## src/rtl/sel_pipe_mux_pkg.sv

```systemverilog
// Shared types for the selectable pipelined mux: buffer state encoding and
// the select-width helper used by the interface, the mux and the top.
package sel_pipe_pkg;

    // Occupancy of the two-entry (main, skid) output buffer.
    typedef enum logic [1:0] {
        EMPTY = 2'd0,
        ONE   = 2'd1,
        FULL  = 2'd2
    } state_t;

    // Width of a source index: max(1, ceil(log2(n))).
    function automatic int sel_w(input int n);
        return (n <= 2) ? 1 : $clog2(n);
    endfunction

endpackage

```

## src/rtl/sel_pipe_mux_if.sv

```systemverilog
// Handshake bundle for sel_pipe_mux.
// valid/ready rule: a transfer happens on a rising edge where valid and
// ready are both high; once valid is raised the payload holds until that
// transfer. in_valid/in_ready guard the input side (and flush blocks the
// input transfer), out_valid/out_ready guard the output side.
interface sel_pipe_mux_if
    import sel_pipe_pkg::*;
#(
    parameter int WIDTH  = 5,
    parameter int NUM_IN = 4
);
    localparam int SEL_W = sel_w(NUM_IN);

    logic [NUM_IN*WIDTH-1:0] in_data;
    logic [SEL_W-1:0]        sel;
    logic                    in_valid;
    logic                    in_ready;
    logic                    out_ready;
    logic                    flush;
    logic                    out_valid;
    logic [WIDTH-1:0]        out_data;
    logic [SEL_W-1:0]        out_sel;
    logic                    out_err;

    // Upstream/downstream environment side.
    modport master (
        output in_data, sel, in_valid, out_ready, flush,
        input  in_ready, out_valid, out_data, out_sel, out_err
    );

    // Block side.
    modport slave (
        input  in_data, sel, in_valid, out_ready, flush,
        output in_ready, out_valid, out_data, out_sel, out_err
    );

endinterface

```

## src/rtl/sel_pipe_mux_mux_nway.sv

```systemverilog
// Combinational N-way source selector. An index past the last source
// yields all-zero data and raises err so the fault travels with the entry.
module mux_nway
    import sel_pipe_pkg::*;
#(
    parameter int WIDTH  = 5,
    parameter int NUM_IN = 4
) (
    input  logic [NUM_IN*WIDTH-1:0]    in_data_i,
    input  logic [sel_w(NUM_IN)-1:0]   sel_i,
    output logic [WIDTH-1:0]           data_o,
    output logic                       err_o
);
    localparam int SEL_W = sel_w(NUM_IN);

    // Pick the addressed source; unmatched (out-of-range) indices leave zero.
    always_comb begin
        data_o = '0;
        for (int k = 0; k < NUM_IN; k++) begin
            if (sel_i == SEL_W'(k)) begin
                data_o = in_data_i[k*WIDTH +: WIDTH];
            end
        end
        err_o = (32'(sel_i) >= 32'(NUM_IN));
    end

endmodule

```

## src/rtl/sel_pipe_mux.sv

```systemverilog
// Selectable mux feeding a two-entry output buffer. Outputs always show the
// main entry; the skid entry absorbs one capture while downstream stalls, so
// in_ready depends only on registered state and never on out_ready.
module sel_pipe_mux
    import sel_pipe_pkg::*;
#(
    parameter int WIDTH  = 5,
    parameter int NUM_IN = 4
) (
    input  logic          clk,
    input  logic          rst_n,
    sel_pipe_mux_if.slave bus,
    output state_t        state_o
);
    localparam int SEL_W = sel_w(NUM_IN);

    typedef struct packed {
        logic             err;
        logic [SEL_W-1:0] sel;
        logic [WIDTH-1:0] data;
    } entry_t;

    state_t           state_q;
    entry_t           main_q;
    entry_t           skid_q;
    entry_t           new_entry_d;
    logic [WIDTH-1:0] mux_data;
    logic             mux_err;
    logic             accept;

    mux_nway #(
        .WIDTH  (WIDTH),
        .NUM_IN (NUM_IN)
    ) u_mux (
        .in_data_i (bus.in_data),
        .sel_i     (bus.sel),
        .data_o    (mux_data),
        .err_o     (mux_err)
    );

    // Form the candidate entry and decide whether it is captured this cycle.
    always_comb begin
        new_entry_d = '{err: mux_err, sel: bus.sel, data: mux_data};
        accept      = bus.in_valid && (state_q != FULL) && !bus.flush;
    end

    // Buffer state machine; flush outranks both capture and consume.
    always_ff @(posedge clk or negedge rst_n) begin
        if (!rst_n) begin
            state_q <= EMPTY;
            main_q  <= '0;
            skid_q  <= '0;
        end else if (bus.flush) begin
            state_q <= EMPTY;
        end else begin
            case (state_q)
                EMPTY: begin
                    if (accept) begin
                        main_q  <= new_entry_d;
                        state_q <= ONE;
                    end
                end
                ONE: begin
                    if (accept && bus.out_ready) begin
                        main_q  <= new_entry_d;
                    end else if (accept) begin
                        skid_q  <= new_entry_d;
                        state_q <= FULL;
                    end else if (bus.out_ready) begin
                        state_q <= EMPTY;
                    end
                end
                FULL: begin
                    if (bus.out_ready) begin
                        main_q  <= skid_q;
                        state_q <= ONE;
                    end
                end
                default: state_q <= EMPTY;
            endcase
        end
    end

    assign bus.in_ready  = (state_q != FULL);
    assign bus.out_valid = (state_q != EMPTY);
    assign bus.out_data  = main_q.data;
    assign bus.out_sel   = main_q.sel;
    assign bus.out_err   = main_q.err;
    assign state_o       = state_q;

endmodule

```

## src/flat_wrapper.sv

```systemverilog
// flat-port wrapper written by rule: the top's interface ports become plain ports
module sel_pipe_mux_flat import sel_pipe_pkg::*;
#(
    parameter int WIDTH  = 5,
    parameter int NUM_IN = 4
)
  (clk, rst_n, state_o, bus_in_data, bus_sel, bus_in_valid, bus_out_ready, bus_flush, bus_in_ready, bus_out_valid, bus_out_data, bus_out_sel, bus_out_err);
  sel_pipe_mux_if #(.WIDTH(WIDTH), .NUM_IN(NUM_IN)) bus_i ();
  input  logic clk;
  input  logic rst_n;
  output state_t state_o;
  input wire logic [$bits(bus_i.in_data)-1:0] bus_in_data;
  input wire logic [$bits(bus_i.sel)-1:0] bus_sel;
  input wire logic [$bits(bus_i.in_valid)-1:0] bus_in_valid;
  input wire logic [$bits(bus_i.out_ready)-1:0] bus_out_ready;
  input wire logic [$bits(bus_i.flush)-1:0] bus_flush;
  output wire logic [$bits(bus_i.in_ready)-1:0] bus_in_ready;
  output wire logic [$bits(bus_i.out_valid)-1:0] bus_out_valid;
  output wire logic [$bits(bus_i.out_data)-1:0] bus_out_data;
  output wire logic [$bits(bus_i.out_sel)-1:0] bus_out_sel;
  output wire logic [$bits(bus_i.out_err)-1:0] bus_out_err;
  assign bus_i.in_data = bus_in_data;
  assign bus_i.sel = bus_sel;
  assign bus_i.in_valid = bus_in_valid;
  assign bus_i.out_ready = bus_out_ready;
  assign bus_i.flush = bus_flush;
  assign bus_in_ready = bus_i.in_ready;
  assign bus_out_valid = bus_i.out_valid;
  assign bus_out_data = bus_i.out_data;
  assign bus_out_sel = bus_i.out_sel;
  assign bus_out_err = bus_i.out_err;
  sel_pipe_mux #(.WIDTH(WIDTH), .NUM_IN(NUM_IN)) u_core (.clk(clk), .rst_n(rst_n), .bus(bus_i), .state_o(state_o));
endmodule
```

## config.mk

```make
export PLATFORM = asap7
export DESIGN_NAME = sel_pipe_mux_flat
export DESIGN_NICKNAME = d
export VERILOG_FILES = /design/src/rtl/sel_pipe_mux_pkg.sv /design/src/rtl/sel_pipe_mux_if.sv /design/src/rtl/sel_pipe_mux_mux_nway.sv /design/src/rtl/sel_pipe_mux.sv /design/src/flat_wrapper.sv
export SDC_FILE = /design/constraint.sdc
export NUM_CORES = 1
export LEC_CHECK = 0
export ABC_CLOCK_PERIOD_IN_PS = 320
export BUFFER_PORTS_ARGS = -buffer_cell BUFx2_ASAP7_75t_R
export CAP_MARGIN = 20
export CORE_MARGIN = 0.75
export CORE_UTILIZATION = 48
export CORNER = BC
export DETAILED_ROUTE_END_ITERATION = 16
export PLACE_DENSITY = 0.78
export SETUP_SLACK_MARGIN = 15.0
export SLEW_MARGIN = 15
export SYNTH_ARGS = -nofsm -noshare
export SYNTH_HDL_FRONTEND = slang
export SYNTH_SLANG_ARGS = --single-unit
```

## constraint.sdc

```tcl
# times in ps, capacitances in fF
create_clock -name clk -period 320 [get_ports clk]
set_clock_uncertainty 10 [all_clocks]
set_input_delay 0 -clock clk [delete_from_list [all_inputs] [get_ports clk]]
set_output_delay 0 -clock clk [all_outputs]
set_load 5 [all_outputs]
```

Word level (Yosys, flattened, before mapping)
Cells that the tools add are included. Widths: inputs -> output; s select.

Output and inout port bits: 12. Bits of input ports: 27. Flip-flop bits (word level): 17. Word-level logic and storage cells: 47.

Mux-type cells: 15. Reductions and logical operators: 11. Equality and inequality tests: 13. Bitwise logic cells: 2.

Operators by type and width (number): $mux 8 (3); $pmux 8 s3 (1); $mux 5 (4); $mux 2 (6); $reduce_and 4->1 (2); $eq 2x2->1 const B (3); $ne 3x3->1 const B (2); $pmux 2 s3 (1); $reduce_and 5->1 (1); $eq 2x1->1 const B (2); $logic_not 2->1 (2); $ne 2x1->1 const B (2); $ne 2x2->1 const B (2); $ne 4x3->1 const B (1); $logic_and 1x1->1 (3); $ne 3x2->1 const B (1); $reduce_bool 3->1 (1); $not 1->1 (2); $reduce_bool 2->1 (1); $logic_not 1->1 (1).

Longest topological paths before layout
Gate-level depths: netlist of the first run.

Depth after elaboration: 7. Gate-level depth with buffers: 6. Mapped depth without buffers: 4.

Hierarchy
Synthesis of the first run repeated with hierarchy kept, for this count alone.

Cells, all modules: 142. Area, all modules: 18.240 sq um.

Modules (own cells, without submodules): sel_pipe_mux (area each 14.653 sq um, instances 1, cells an instance 102); mux_nway (area each 3.587 sq um, instances 1, cells an instance 40).

Worst setup path after synthesis of the first run
OpenSTA, ideal clock, no wires.

Path type: register to register. Start: register u_core.state_q[1], in the netlist u_core.state_o[1]. End: register u_core.main_q (netlist bit u_core.bus.out_sel[0]). Buffers on the path: 1. Clock period less this slack: 174.7 ps. Stages on the path, launching flop included: 6. Setup slack: 145.3 ps. Library setup time: 14.7 ps. Data arrival time: 150.0 ps. Path through: DFFASRHQNx1 -> BUFx6f -> OA211x2 -> AO21x2 -> NAND2x2 -> OA21x2.

Word-level cells in the longest chain between the ends: 6.

RTL lines: start: declaration (RTL line sel_pipe_mux.sv:23) `state_t state_q;`; start signal: assignment (RTL line sel_pipe_mux.sv:50) `state_q <= EMPTY;`; start signal: assignment (RTL line sel_pipe_mux.sv:54) `state_q <= EMPTY;`; start signal: assignment (RTL line sel_pipe_mux.sv:60) `state_q <= ONE;`; $ne 2x2->1 (RTL line sel_pipe_mux.sv:44) `accept = bus.in_valid && (state_q != FULL) && !bus.flush;`; $logic_and 1x1->1 (2 in a row) (RTL line sel_pipe_mux.sv:44); $logic_and 1x1->1 (RTL line sel_pipe_mux.sv:64) `if (accept && bus.out_ready) begin`; $ne 2x1->1 (no line); $reduce_and 5->1 (no line); end signal: assignment (RTL line sel_pipe_mux.sv:59) `main_q <= new_entry_d;`; end signal: assignment (RTL line sel_pipe_mux.sv:65) `main_q <= new_entry_d;`; end signal: assignment (RTL line sel_pipe_mux.sv:75) `main_q <= skid_q;`; end: declaration (RTL line sel_pipe_mux.sv:24) `entry_t main_q;`.

Parallel ways exist; a longest one is shown, timed or not. A chain may end at the register's enable or synchronous reset.

Worst setup path after layout of the first run
Start: register u_core.state_q[0], in the netlist u_core.state_o[0]. End: register u_core.main_q (netlist bit u_core.bus.out_data[1]).

The elaborated chain is that of the path after synthesis.

==> metrics.md, run 1 <==
| Metric | Value |
|---|---|
| Compound-gate portion of the synthesized area | 0.438 |
| Global-route wire length before repair | 642 microns |
| #FFs+latches synth | 16 |
| Wirelength per Cell | 1.35 microns |
| Routed Wire Length | 363 microns |
| DP HPWL | 266 microns |
| Most frequent cell after synthesis | AO21x1 |
| FMAX | 4640 MHz |
| PwrDens | 10600 nW/um^2 |
| CP required | 330 ps |
| Root Driver | BUFx2 |
| Mapped cell area | 17.7 sq um |
| Initial Util | 0.491 |
| Reg clk slew, reported paths | 21 ps |
| Fin crit share | 0.674 |
| Slew Viols, Final | 0 |
| FP Rows | 22 |
| Routability Congestion | 0.501 |
| Minimum clock period | 216 ps |
| Final #Nets | 252 |
| Synth area leader | DFFASRHQNx1 |
| Die ar. | 57.2 sq um |
| Synthesized area per cell | 0.135 sq um |
| Antenna diodes | 0 |
| Vias in the first global route | 1536 |
| Total global routing overflow | 0 |
| Sink Count | 16 |
| CP endpoint kind | flop |
| Violation count after the first detailed-routing iteration | 39 |
| Hold Path Depth | 5 |
| GRT Overall Usage | 0.0853 |
| Relative slew slack | 0.755 |
| CTS tree | built |
| Buf/Inv on CP | 1 |
| Cells after Synth | 131 |
| R2R cell count | 5 |
| Xor/xnor share of the synthesized area | 0 |
| Share of Yosys cell area claimed by the top area cell type | 0.344 |
| CP peak stage delay | 75 ps |
| Most common library cells after synthesis | AO21x1 (18), INVx1 (17), DFFASRHQNx1 (16), OA21x2 (14), AND2x2 (10) |
| Latest clock arrival within the worst-skew pair | 32 ps |
| Io pins | 39 |
| I/O Buffers | 37 |
| CTS H-tree lvls | 1 |
| RSZ-0062 raised after global routing | false |
| Post-synthesis sequential area ratio | 0.344 |
| Drc violations | 0 |
| Peak VDD IR | 3.05 mV |
| Drt via density | 5.65 |
| Min-Delay Path Class | primary input to flop |
| CP top delay family | compound AO/OA/AOI/OAI gates |
| R2r startpoint | u_core.state_o[0]$_DFFE_PN0P_ |
| Area grow syn2layout | 43.2% |
| Synth warnings | 1 |
| Total Neg Setup Slack | 0 ps |
| Worst Hold Path EP | u_core.bus.out_data[0]$_DFFE_PN0P_ |
| Area contributors post-synth | DFFASRHQNx1 (34%), AO211x2 (11%), AO21x1 (8.9%), OA21x2 (8.1%), AOI22x1 (7.4%) |
| Hold Vio Cnt, Final | 0 |
| Finish-stage setup viols | 0 |
| Hold slack | 1.75 ps |
| Most used cell, CP | OA211x2 |
| Resized cells post-CTS | 0 |
| Largest net degree at the start of global routing | 19 |
| Kind of critical path | flop to flop |
| First-pass DRT Iterations | 2 |
| Async set-reset flop share out of synthesis | 1.00 |
| Start point of the critical path | u_core.state_o[0]$_DFFE_PN0P_ |
| Primary FF master, synth | DFFASRHQNx1 |
| Share of post-route cells with drive strength above 1 | 0.580 |
| CTS Buffer Depth | 2 |
| Worst path slowest cell | DFFASRHQNx1 |
| Worst Setup Start Kind | flop |
| Status | completed |
| Post-synthesis adder-cell area fraction | 0 |
| Crit path cell chain | OA211x2, AO21x2, OA211x2, AOI22x1, BUFx2 |
| Post-DRT Antenna Nets | 0 |
| CORE AREA | 35.9 sq um |
| Setup slack, reg-to-reg | 104 ps |
| CTS buffer count | 3 |
| Max cap viols | 0 |
| Largest family of logic cells by synthesized area | compound AO/OA/AOI/OAI gates |
| Simple logic cell fraction of the synthesized area | 0.126 |
| Reg-to-Reg End | u_core.bus.out_data[1]$_DFFE_PN0P_ |
| Worst Path Arrival | 225 ps |
| Width of the die | 7.56 microns |
| Vias post-DR | 1514 |
| P_leak | 0.0121 uW |
| Hold Startpoint | bus_in_data[10] |
| Distinct cells, synth | 24 |
| Die H | 7.56 microns |
| Slew @ Worst Pin | 78.4 ps |
| Worst-path fanout max | 11 |
## kinds of logic after synthesis
logic type | count (synthesis)
buffers and inverters | 27
flip-flops | 16
AO/OA/AOI/OAI | 62
other | 2
AND/OR/NAND/NOR | 24
## flip-flops by register name, indices dropped and copies added (netlist names)
signal / flops
u_core.bus.out_data: 5
u_core.state_o: 2
u_core.bus.out_sel: 2
u_core.skid_q: 7
## layout by cell type, fill, tap and decap left out, types with 3 or more instances in the layout
master,synthesis,layout
AO211x2,8,8
OA21x2,14,14
TIEHIx1,1,16
OA211x2,7,7
INVx1,17,17
BUFx2,4,84
AOI22x1,9,9
DFFASRHQNx1,16,16
AND2x2,10,10
INVx2,3,3
AO21x1,18,18
NAND2x1,6,6
## layer usage
metal	vias to the layer above	routed length [microns]	GRT usage
M1	625	-	-
M2	792	133	0.182
M3	83	189	0.184
M4	14	30	0.0224
M5	0	10	0.0245
M6	0	0	0
M7	-	0	0
## area by class of cell
class,instances,area (sq um)
well taps,44,1.28
clock buffers,4,0.394
multi-input cells,86,9.97
repair buffers,81,5.90
fillers,180,10.6
inverters,20,0.919
tie cells,17,0.744
flip-flops and latches,16,6.07
## worst register-to-register path, stage by stage, from the launching register on
cell and delay, ps:
DFFASRHQNx1 75, OA211x2 35, AO21x2 27, OA211x2 31, AOI22x1 10, BUFx2 15
## how the worst max path moves through the flow
stage,cells after the start,endpoint
floorplan,5,u_core.bus.out_sel[0]$_DFFE_PN0P_
global placement,3,u_core.skid_q[1]$_DFFE_PN0P_
finish,5,u_core.bus.out_data[1]$_DFFE_PN0P_
detailed placement,3,u_core.skid_q[1]$_DFFE_PN0P_
global route,5,u_core.bus.out_data[1]$_DFFE_PN0P_
CTS,5,u_core.bus.out_data[1]$_DFFE_PN0P_
## repair_timing
action | 4_1_cts | 5_1_grt
setup buffers | 0 | 0
setup endpoints to repair | 0 | 0
hold buffers | 44 | 0
endpoints found under the hold margin | 30 | 0
## stage by stage
step	cell area [sq um]	utilization	instances	setup WS, ps	power [uW]
after floorplan	18.3	-	146	145	179
after global placement	21.7	0.603	220	124	201
after detailed placement	21.7	0.603	220	121	202
after CTS	25.3	0.704	268	107	267
after global routing	25.3	0.704	268	103	277
final	25.3	0.704	268	104	267
## where the power goes
group	total, uW	switching (uW)	leakage [uW]	internal [uW]
combinational	113	54.8	0.00995	58.6
clock	50.4	23.7	0.000283	26.7
sequential	103	13.1	0.00191	90.2
total	267	91.6	0.0121	176
No activity file was read; power rests on OpenSTA's default activity.
==> run 2, diff against run 1 <==
--- a/config.mk
+++ b/config.mk
@@ -5,7 +5,7 @@
 export SDC_FILE = /design/constraint.sdc
 export NUM_CORES = 1
 export LEC_CHECK = 0
-export ABC_CLOCK_PERIOD_IN_PS = 320
+export ABC_CLOCK_PERIOD_IN_PS = 216
 export BUFFER_PORTS_ARGS = -buffer_cell BUFx2_ASAP7_75t_R
 export CAP_MARGIN = 20
 export CORE_MARGIN = 0.75
==> constraint.sdc (replaced) <==
# times in ps, capacitances in fF
create_clock -name clk -period 216 [get_ports clk]
set_clock_uncertainty 10 [all_clocks]
set_input_delay 0 -clock clk [delete_from_list [all_inputs] [get_ports clk]]
set_output_delay 0 -clock clk [all_outputs]
set_load 5 [all_outputs]
==> run 2 against run 1 <==
  * Die area did not move
  * Critical path depth is 1 higher
  * First-iteration DRC count is 44% higher
  * Cell count decreased by 1.9%
  * Combinational power grew 45%
  * Worst hold slack better by 0.29 ps
  * Largest power group unchanged
  * Highest routed layer unchanged
==> metrics.md, run 2 (same netlist as run 1, synthesis figures left out) <==
| Metric | Value |
|---|---|
| Setup bufs post-CTS | 0 (unchanged) |
| Most frequent cells in the layout | BUFx2 (77), AO21x1 (18), INVx1 (17), DFFASRHQNx1 (16), TIEHIx1 (16) |
| CTS Buffer Depth | 2 (unchanged) |
| I/O Buffers | 37 (unchanged) |
| Worst Hold Path EP | u_core.bus.out_data[0]$_DFFE_PN0P_ |
| Antenna diodes | 0 (unchanged) |
| DP HPWL | 270 microns (+1.5%) |
| GRT Overall Usage | 0.0842 (-0.00104) |
| Crit path cell chain | BUFx3, INVx2, OA21x2, AOI22x1, BUFx2, AOI22x1 |
| CORE AREA | 35.9 sq um (unchanged) |
| Relative slew slack | 0.823 (+0.0680) |
| Routed Wire Length | 363 microns (unchanged) |
| CP required | 225 ps (-105 ps) |
| Post-place setup slack | 40.0 ps (-80.7 ps) |
| Slack of the critical path | 32.0 ps (-72.3 ps) |
| Routability Congestion | 0.522 (+4.2%) |
| First-pass DRT Iterations | 2 (unchanged) |
| Fin crit share | 0.852 (+0.178) |
| FMAX | 5440 MHz (+17%) |
| Share of post-route cells with drive strength above 1 | 0.571 (-0.00958) |
| Area grow syn2layout | 40.8% |
| Slew Viols, Final | 0 (unchanged) |
| Initial Util | 0.491 (unchanged) |
| Sw Ratio | 0.362 (+0.0189) |
| R2r startpoint | u_core.state_o[0]$_DFFE_PN0P_ |
| CTS tree | built |
| Vias post-DR | 1483 (-2.0%) |
| Global-route wire length before repair | 625 microns (-2.6%) |
| Final cell count without fillers | 263 (-1.9%) |
| Drc violations | 0 (unchanged) |
| Worst Path Arrival | 193 ps (-33 ps) |
| Die ar. | 57.2 sq um (unchanged) |
| Reg clk slew, reported paths | 20 ps (about the same) |
| Root Driver | BUFx2 |
| Post-DRT Antenna Nets | 0 (unchanged) |
| Placed Instances | 223 (+1.4%) |
| Reg-to-Reg End | u_core.bus.out_data[2]$_DFFE_PN0P_ |
| Cell-internal power | 235 uW (+34%) |
| CTS buffer count | 3 (unchanged) |
| Resized cells post-CTS | 0 (unchanged) |
| Worst path slowest cell | DFFASRHQNx1 |
| Finish-stage setup viols | 0 (unchanged) |
| Slew @ Worst Pin | 56.6 ps (-21.8 ps) |
| Max cap viols | 0 (unchanged) |
| Total global routing overflow | 0 (unchanged) |
| Sink Count | 16 (unchanged) |
| Die H | 7.56 microns (unchanged) |
| Max FFs per register | 7 (unchanged) |
| Status | completed |
| Most used cell, CP | AOI22x1 |
| Biggest register | u_core.skid_q |
| Clock Power Share | 0.143 (-0.046) |
| PwrDens | 14800 nW/um^2 (+40%) |
| Peak VDD IR | 4.26 mV (+40%) |
| RSZ-0062 raised after global routing | false |
| Min-Delay Path Class | primary input to flop |
| Final #Nets | 248 (-1.6%) |
| Largest net degree at the start of global routing | 19 (unchanged) |
| P_leak | 0.0121 uW (-0.77%) |
| Hold Path Depth | 5 (unchanged) |
| CTS H-tree lvls | 1 (unchanged) |
| Worst-path fanout max | 7 (-4) |
| CP endpoint kind | flop |
| Width of the die | 7.56 microns (unchanged) |
| Kind of critical path | flop to flop |
| FP Rows | 22 (unchanged) |
| Wirelength per Cell | 1.38 microns (+1.9%) |
| Vias in the first global route | 1465 (-4.6%) |
| # hold bufs at CTS | 37 (-16%) |
| Gate power share | 0.447 (+0.022) |
| Hold Vio Cnt, Final | 0 (unchanged) |
| CP peak stage delay | 55 ps (-20 ps) |
| Total Neg Setup Slack | 0 ps (unchanged) |
| Drt via density | 5.64 (-0.19%) |
| Worst Setup Start Kind | flop |
| Violation count after the first detailed-routing iteration | 56 (+44%) |
| Most common cell after layout, fill and taps aside | BUFx2 |
| Setup slack, reg-to-reg | 32 ps (-72 ps) |
| Io pins | 39 (unchanged) |
| Latest clock arrival within the worst-skew pair | 32 ps (about the same) |
| Switch Pwr | 133 uW (+45%) |
| Minimum clock period | 184 ps (-31.7 ps) |
| R2R cell count | 6 (+1) |
| Register share of total power | 0.410 (+0.023) |
| Hold Startpoint | bus_in_data[10] |
[run 2: changes by cell type in the layout (fill, tap and decap cells not counted)]
cell,delta
BUFx2,-7
BUFx3,+3
BUFx8,-1
[run 2: worst max-delay path, delay by kind of cell, from the launching register on]
family	cells	cell delay, ps
flip-flops	1	55
buffers and inverters	3	56
AO/OA/AOI/OAI	3	47
[run 2: layer usage]
layer,share of wire,GRT usage,routed length (microns)
M3,0.53,0.185,191
M7,0,0,0
M2,0.35,0.169,127
M4,0.099,0.0297,36
M5,0.022,0.0237,8
M6,0,0,0
[run 2: power groups by stage]
stage	combinational (uW)	sequential (uW)	clock, uW
after CTS	164	151	52.1
after floorplan	115	151	0
after global routing	172	153	55.8
after global placement	145	154	0
after detailed placement	147	154	0
final	164	151	52.7
[run 2: how the worst max path moves through the flow]
stage          cells past startpoint  slack (ps)                          start                                 end
2_1_floorplan                      5          41  u_core.state_o[1]$_DFFE_PN0P_   u_core.bus.out_sel[0]$_DFFE_PN0P_
3_3_place_gp                       5          44  u_core.state_o[1]$_DFFE_PN0P_   u_core.bus.out_sel[1]$_DFFE_PN0P_
3_5_place_dp                       5          40  u_core.state_o[1]$_DFFE_PN0P_   u_core.bus.out_sel[0]$_DFFE_PN0P_
4_1_cts                            6          34  u_core.state_o[1]$_DFFE_PN0P_        u_core.skid_q[0]$_DFFE_PN0P_
5_1_grt                            6          27  u_core.state_o[0]$_DFFE_PN0P_  u_core.bus.out_data[2]$_DFFE_PN0P_
6_report                           6          32  u_core.state_o[0]$_DFFE_PN0P_  u_core.bus.out_data[2]$_DFFE_PN0P_
[run 2: layout make-up]
class	instances	area, sq um
Fill cell	190	11.1
Multi-Input combinational cell	86	9.97
Sequential cell	16	6.07
Timing Repair Buffer	77	5.66
Tap cell	44	1.28
Inverter	20	0.919
Tie cell	17	0.744
Clock buffer	3	0.219
[run 2: stage by stage]
| stage | power [uW] | utilization | instance area (sq um) | hold slack, ps |
|---|---|---|---|---|
| 2_1_floorplan | 266 | - | 18.3 | -26.9 |
| 3_3_place_gp | 299 | 0.611 | 21.9 | -4.26 |
| 3_5_place_dp | 301 | 0.611 | 21.9 | -3.90 |
| 4_1_cts | 367 | 0.692 | 24.9 | 1.76 |
| 5_1_grt | 381 | 0.692 | 24.9 | 1.82 |
| 6_report | 368 | 0.692 | 24.9 | 2.03 |
==> run 3, diff against run 2 <==
--- a/config.mk
+++ b/config.mk
@@ -5,7 +5,7 @@
 export SDC_FILE = /design/constraint.sdc
 export NUM_CORES = 1
 export LEC_CHECK = 0
-export ABC_CLOCK_PERIOD_IN_PS = 216
+export ABC_CLOCK_PERIOD_IN_PS = 180
 export BUFFER_PORTS_ARGS = -buffer_cell BUFx2_ASAP7_75t_R
 export CAP_MARGIN = 20
 export CORE_MARGIN = 0.75
@@ -17,4 +17,6 @@
 export SLEW_MARGIN = 15
 export SYNTH_ARGS = -nofsm -noshare
 export SYNTH_HDL_FRONTEND = slang
+export SYNTH_HIERARCHICAL = 1
+export SYNTH_MINIMUM_KEEP_SIZE = 0
 export SYNTH_SLANG_ARGS = --single-unit
==> constraint.sdc (replaced) <==
# times in ps, capacitances in fF
create_clock -name clk -period 180 [get_ports clk]
set_clock_uncertainty 10 [all_clocks]
set_input_delay 0 -clock clk [delete_from_list [all_inputs] [get_ports clk]]
set_output_delay 0 -clock clk [all_outputs]
set_load 5 [all_outputs]
==> run 3 against run 2 <==
  * The flow now finishes with violations (hold timing)
  * Combinational power up 24%
  * Setup slack worse by 17 ps
  * Worst hold slack worse by 2.3 ps
  * Clock power up 81%
  * Cell count up 4.6%
  * Critical path depth unchanged
  * Power up 38%
  * Core utilization up 1.4 points
  * Largest cell class unchanged
  * Largest power group is now registers
==> metrics.md, run 3 <==
| Metric | Value |
|---|---|
| Hold Vio Cnt, Final | 2 (+2) |
| Synthesized area per cell | 0.128 sq um (-4.7%) |
| FMAX | 6060 MHz (+12%) |
| Vias in the first global route | 1487 (+1.5%) |
| Async set-reset flop share out of synthesis | 1.00 (unchanged) |
| Area occupied by multi-input gates | 9.27 sq um (-7.0%) |
| Antenna diodes | 0 (unchanged) |
| Post-DRT Antenna Nets | 0 (unchanged) |
| Share of post-route cells with drive strength above 1 | 0.459 (-0.112) |
| Mapped cell area | 18.2 sq um (+3.3%) |
| RSZ-0062 raised after global routing | true |
| Vias post-DR | 1536 (+3.6%) |
| Minimum clock period | 165 ps (-19.0 ps) |
| Kind of critical path | flop to flop |
| Relative slew slack | 0.776 (-0.0469) |
| Hold Startpoint | bus_out_ready |
| First-pass DRT Iterations | 2 (unchanged) |
| Initial Util | 0.499 (+0.00734) |
| Die ar. | 58.7 sq um (+2.7%) |
| Distinct cells, synth | 22 (-8.3%) |
| Sink Count | 18 (+2) |
| Start point of the critical path | u_core/state_o[0]$_DFFE_PN0P_ |
| Wirelength per Cell | 1.31 microns (-5.4%) |
| Width of the die | 7.66 microns (+1.3%) |
| Drt via density | 5.59 (-0.95%) |
| CP endpoint kind | flop |
| Fin crit share | 0.917 (+0.0648) |
| M2 wire length | 125 microns (-1.6%) |
| CORE AREA | 36.6 sq um (+1.8%) |
| P_leak | 0.0136 uW (+13%) |
| Worst-path fanout max | 8 (+1) |
| Area grow syn2layout | 41.5% |
| Synth warnings | 34 (+33) |
| Total Neg Setup Slack | 0 ps (unchanged) |
| Slew @ Worst Pin | 71.6 ps (+15.0 ps) |
| GRT Overall Usage | 0.0802 (-0.00404) |
| Drc violations | 0 (unchanged) |
| I/O Buffers | 38 (+2.7%) |
| Peak VDD IR | 5.32 mV (+25%) |
| Synth area leader | DFFASRHQNx1 |
| Routability Congestion | 0.508 (-2.7%) |
| M3 WL | 184 microns (-3.7%) |
| Latest clock arrival within the worst-skew pair | 33 ps (about the same) |
| Min-Delay Path Class | primary input to flop |
| Worst Path Arrival | 186 ps (-6 ps) |
| Status | finished with violations |
| Most common cell after layout, fill and taps aside | BUFx2 |
| PwrDens | 19700 nW/um^2 (+33%) |
| # fillers | 190 (unchanged) |
| Final Util | 0.706 (+0.0138) |
| Worst Setup Start Kind | flop |
| Share of Yosys cell area claimed by the top area cell type | 0.374 (+0.0306) |
| Max cap viols | 0 (unchanged) |
| Final #Nets | 259 (+4.4%) |
| M4 wire length | 39 microns (+8.3%) |
| Routed Wire Length | 359 microns (-1.1%) |
| Root Driver | BUFx2 |
| Violation count after the first detailed-routing iteration | 22 (-61%) |
| #FFs+latches synth | 18 (+2) |
| Area occupied by registers | 6.82 sq um (+13%) |
| Reg clk slew, reported paths | 22 ps (+2 ps) |
| Post-synthesis sequential area ratio | 0.374 (+0.0306) |
| CTS Buffer Depth | 2 (unchanged) |
| CTS H-tree lvls | 1 (unchanged) |
| Slew Viols, Final | 0 (unchanged) |
| Failing checks | hold timing |
| Total global routing overflow | 0 (unchanged) |
| Biggest register | u_core/skid_q |
| Most frequent cells in the layout | BUFx2 (66), INVx1 (22), DFFASRHQNx1 (18), TIEHIx1 (18), NAND2x1 (14) |
| Finish-stage setup viols | 0 (unchanged) |
| Cells after Synth | 142 (+8.4%) |
| DP HPWL | 251 microns (-7.0%) |
| Area contributors post-synth | DFFASRHQNx1 (37%), NAND2x1 (7.7%), OA211x2 (6.4%), AND4x1 (5.6%), INVx1 (5.3%) |
| R2r startpoint | u_core/state_o[0]$_DFFE_PN0P_ |
| CP required | 201 ps (-23 ps) |
| Primary FF master, synth | DFFASRHQNx1 |
| Max FFs per register | 8 (+1) |
| CTS tree | built |
| Largest net degree at the start of global routing | 23 (+4) |
| Most common library cells after synthesis | INVx1 (22), DFFASRHQNx1 (18), NAND2x1 (16), AND4x1 (10), OA211x2 (10) |
| Most frequent cell after synthesis | INVx1 |
| Die H | 7.66 microns (+1.3%) |
| Io pins | 39 (unchanged) |
| CTS buffer count | 3 (unchanged) |
| FP Rows | 22 (unchanged) |
| Setup slack, reg-to-reg | 15 ps (-17 ps) |
| Hold slack | -0.301 ps (-2.33 ps) |
| Global-route wire length before repair | 612 microns (-2.1%) |
[run 3: cell families (layout without fill, tap and decap cells)]
group                  after synthesis  after routing  synth area share
DFF                                 18             18             0.374
and+or+nand+nor                     51             51             0.272
AOI/OAI and AO/OA                   38             38             0.229
buffers and inverters               33            105             0.120
other                                2             19           0.00480
[run 3: path summary, 6_finish.rpt]
kind                       cells past startpoint                                 end
setup / recovery                               6        u_core/skid_q[0]$_DFFE_PN0P_
hold / removal                                 5       u_core/state_o[0]$_DFFE_PN0P_
setup reg to reg                               6        u_core/skid_q[0]$_DFFE_PN0P_
hold reg to reg                                1  u_core/bus.out_data[3]$_DFFE_PN0P_
max in group asynchronous                      5  u_core/bus.out_data[2]$_DFFE_PN0P_
min in group asynchronous                      5  u_core/bus.out_data[1]$_DFFE_PN0P_
[run 3: critical path, cell delays in order, from the launching register on]
cell and delay [ps]:
DFFASRHQNx1 46, BUFx3 19, NOR2x2 9, AND4x2 32
BUFx6f 18, NOR2x1 8, AO21x2 19
[run 3: where the power goes]
| part | internal [uW] | leakage [uW] | switching [uW] |
|---|---|---|---|
| clock | 47.5 | 0.000283 | 47.7 |
| combinational | 98.8 | 0.0112 | 106 |
| sequential | 182 | 0.00214 | 28.0 |
[run 3: cell type report]
| class | instances | share of cell area |
|---|---|---|
| Clock buffer | 4 | 0.0153 |
| Inverter | 23 | 0.0401 |
| Multi-Input combinational cell | 89 | 0.359 |
| Sequential cell | 18 | 0.264 |
| Tap cell | 44 | 0.0497 |
| Tie cell | 19 | 0.0322 |
| Timing Repair Buffer | 78 | 0.239 |
[run 3: repair_timing]
item                                   in CTS  in global routing
hold buffers                               25                  0
setup buffers                               9                  1
pin swaps                                   1                  3
cloned                                      0                  1
setup endpoints to repair                  19                 16
gates resized for setup                     2                  3
endpoints found under the hold margin      28                  0
[run 3: metrics by stage]
step	hold WS (ps)	total power (uW)	cell area, sq um	setup slack (ps)	cells
after global routing	0.546	524	25.8	12.8	275
final	-0.301	509	25.8	15.0	275
after detailed placement	-1.94	391	22.3	9.97	235
after floorplan	-26.9	350	19.0	18.0	159
after global placement	-2.68	389	22.3	13.8	235
after CTS	0.0485	507	25.5	13.6	273
[run 3: per-layer routing]
layer	GRT usage	up-vias
M7	0	-
M6	0	0
M5	0.0288	2
M4	0.0251	12
M3	0.170	96
M2	0.166	799
M1	-	627
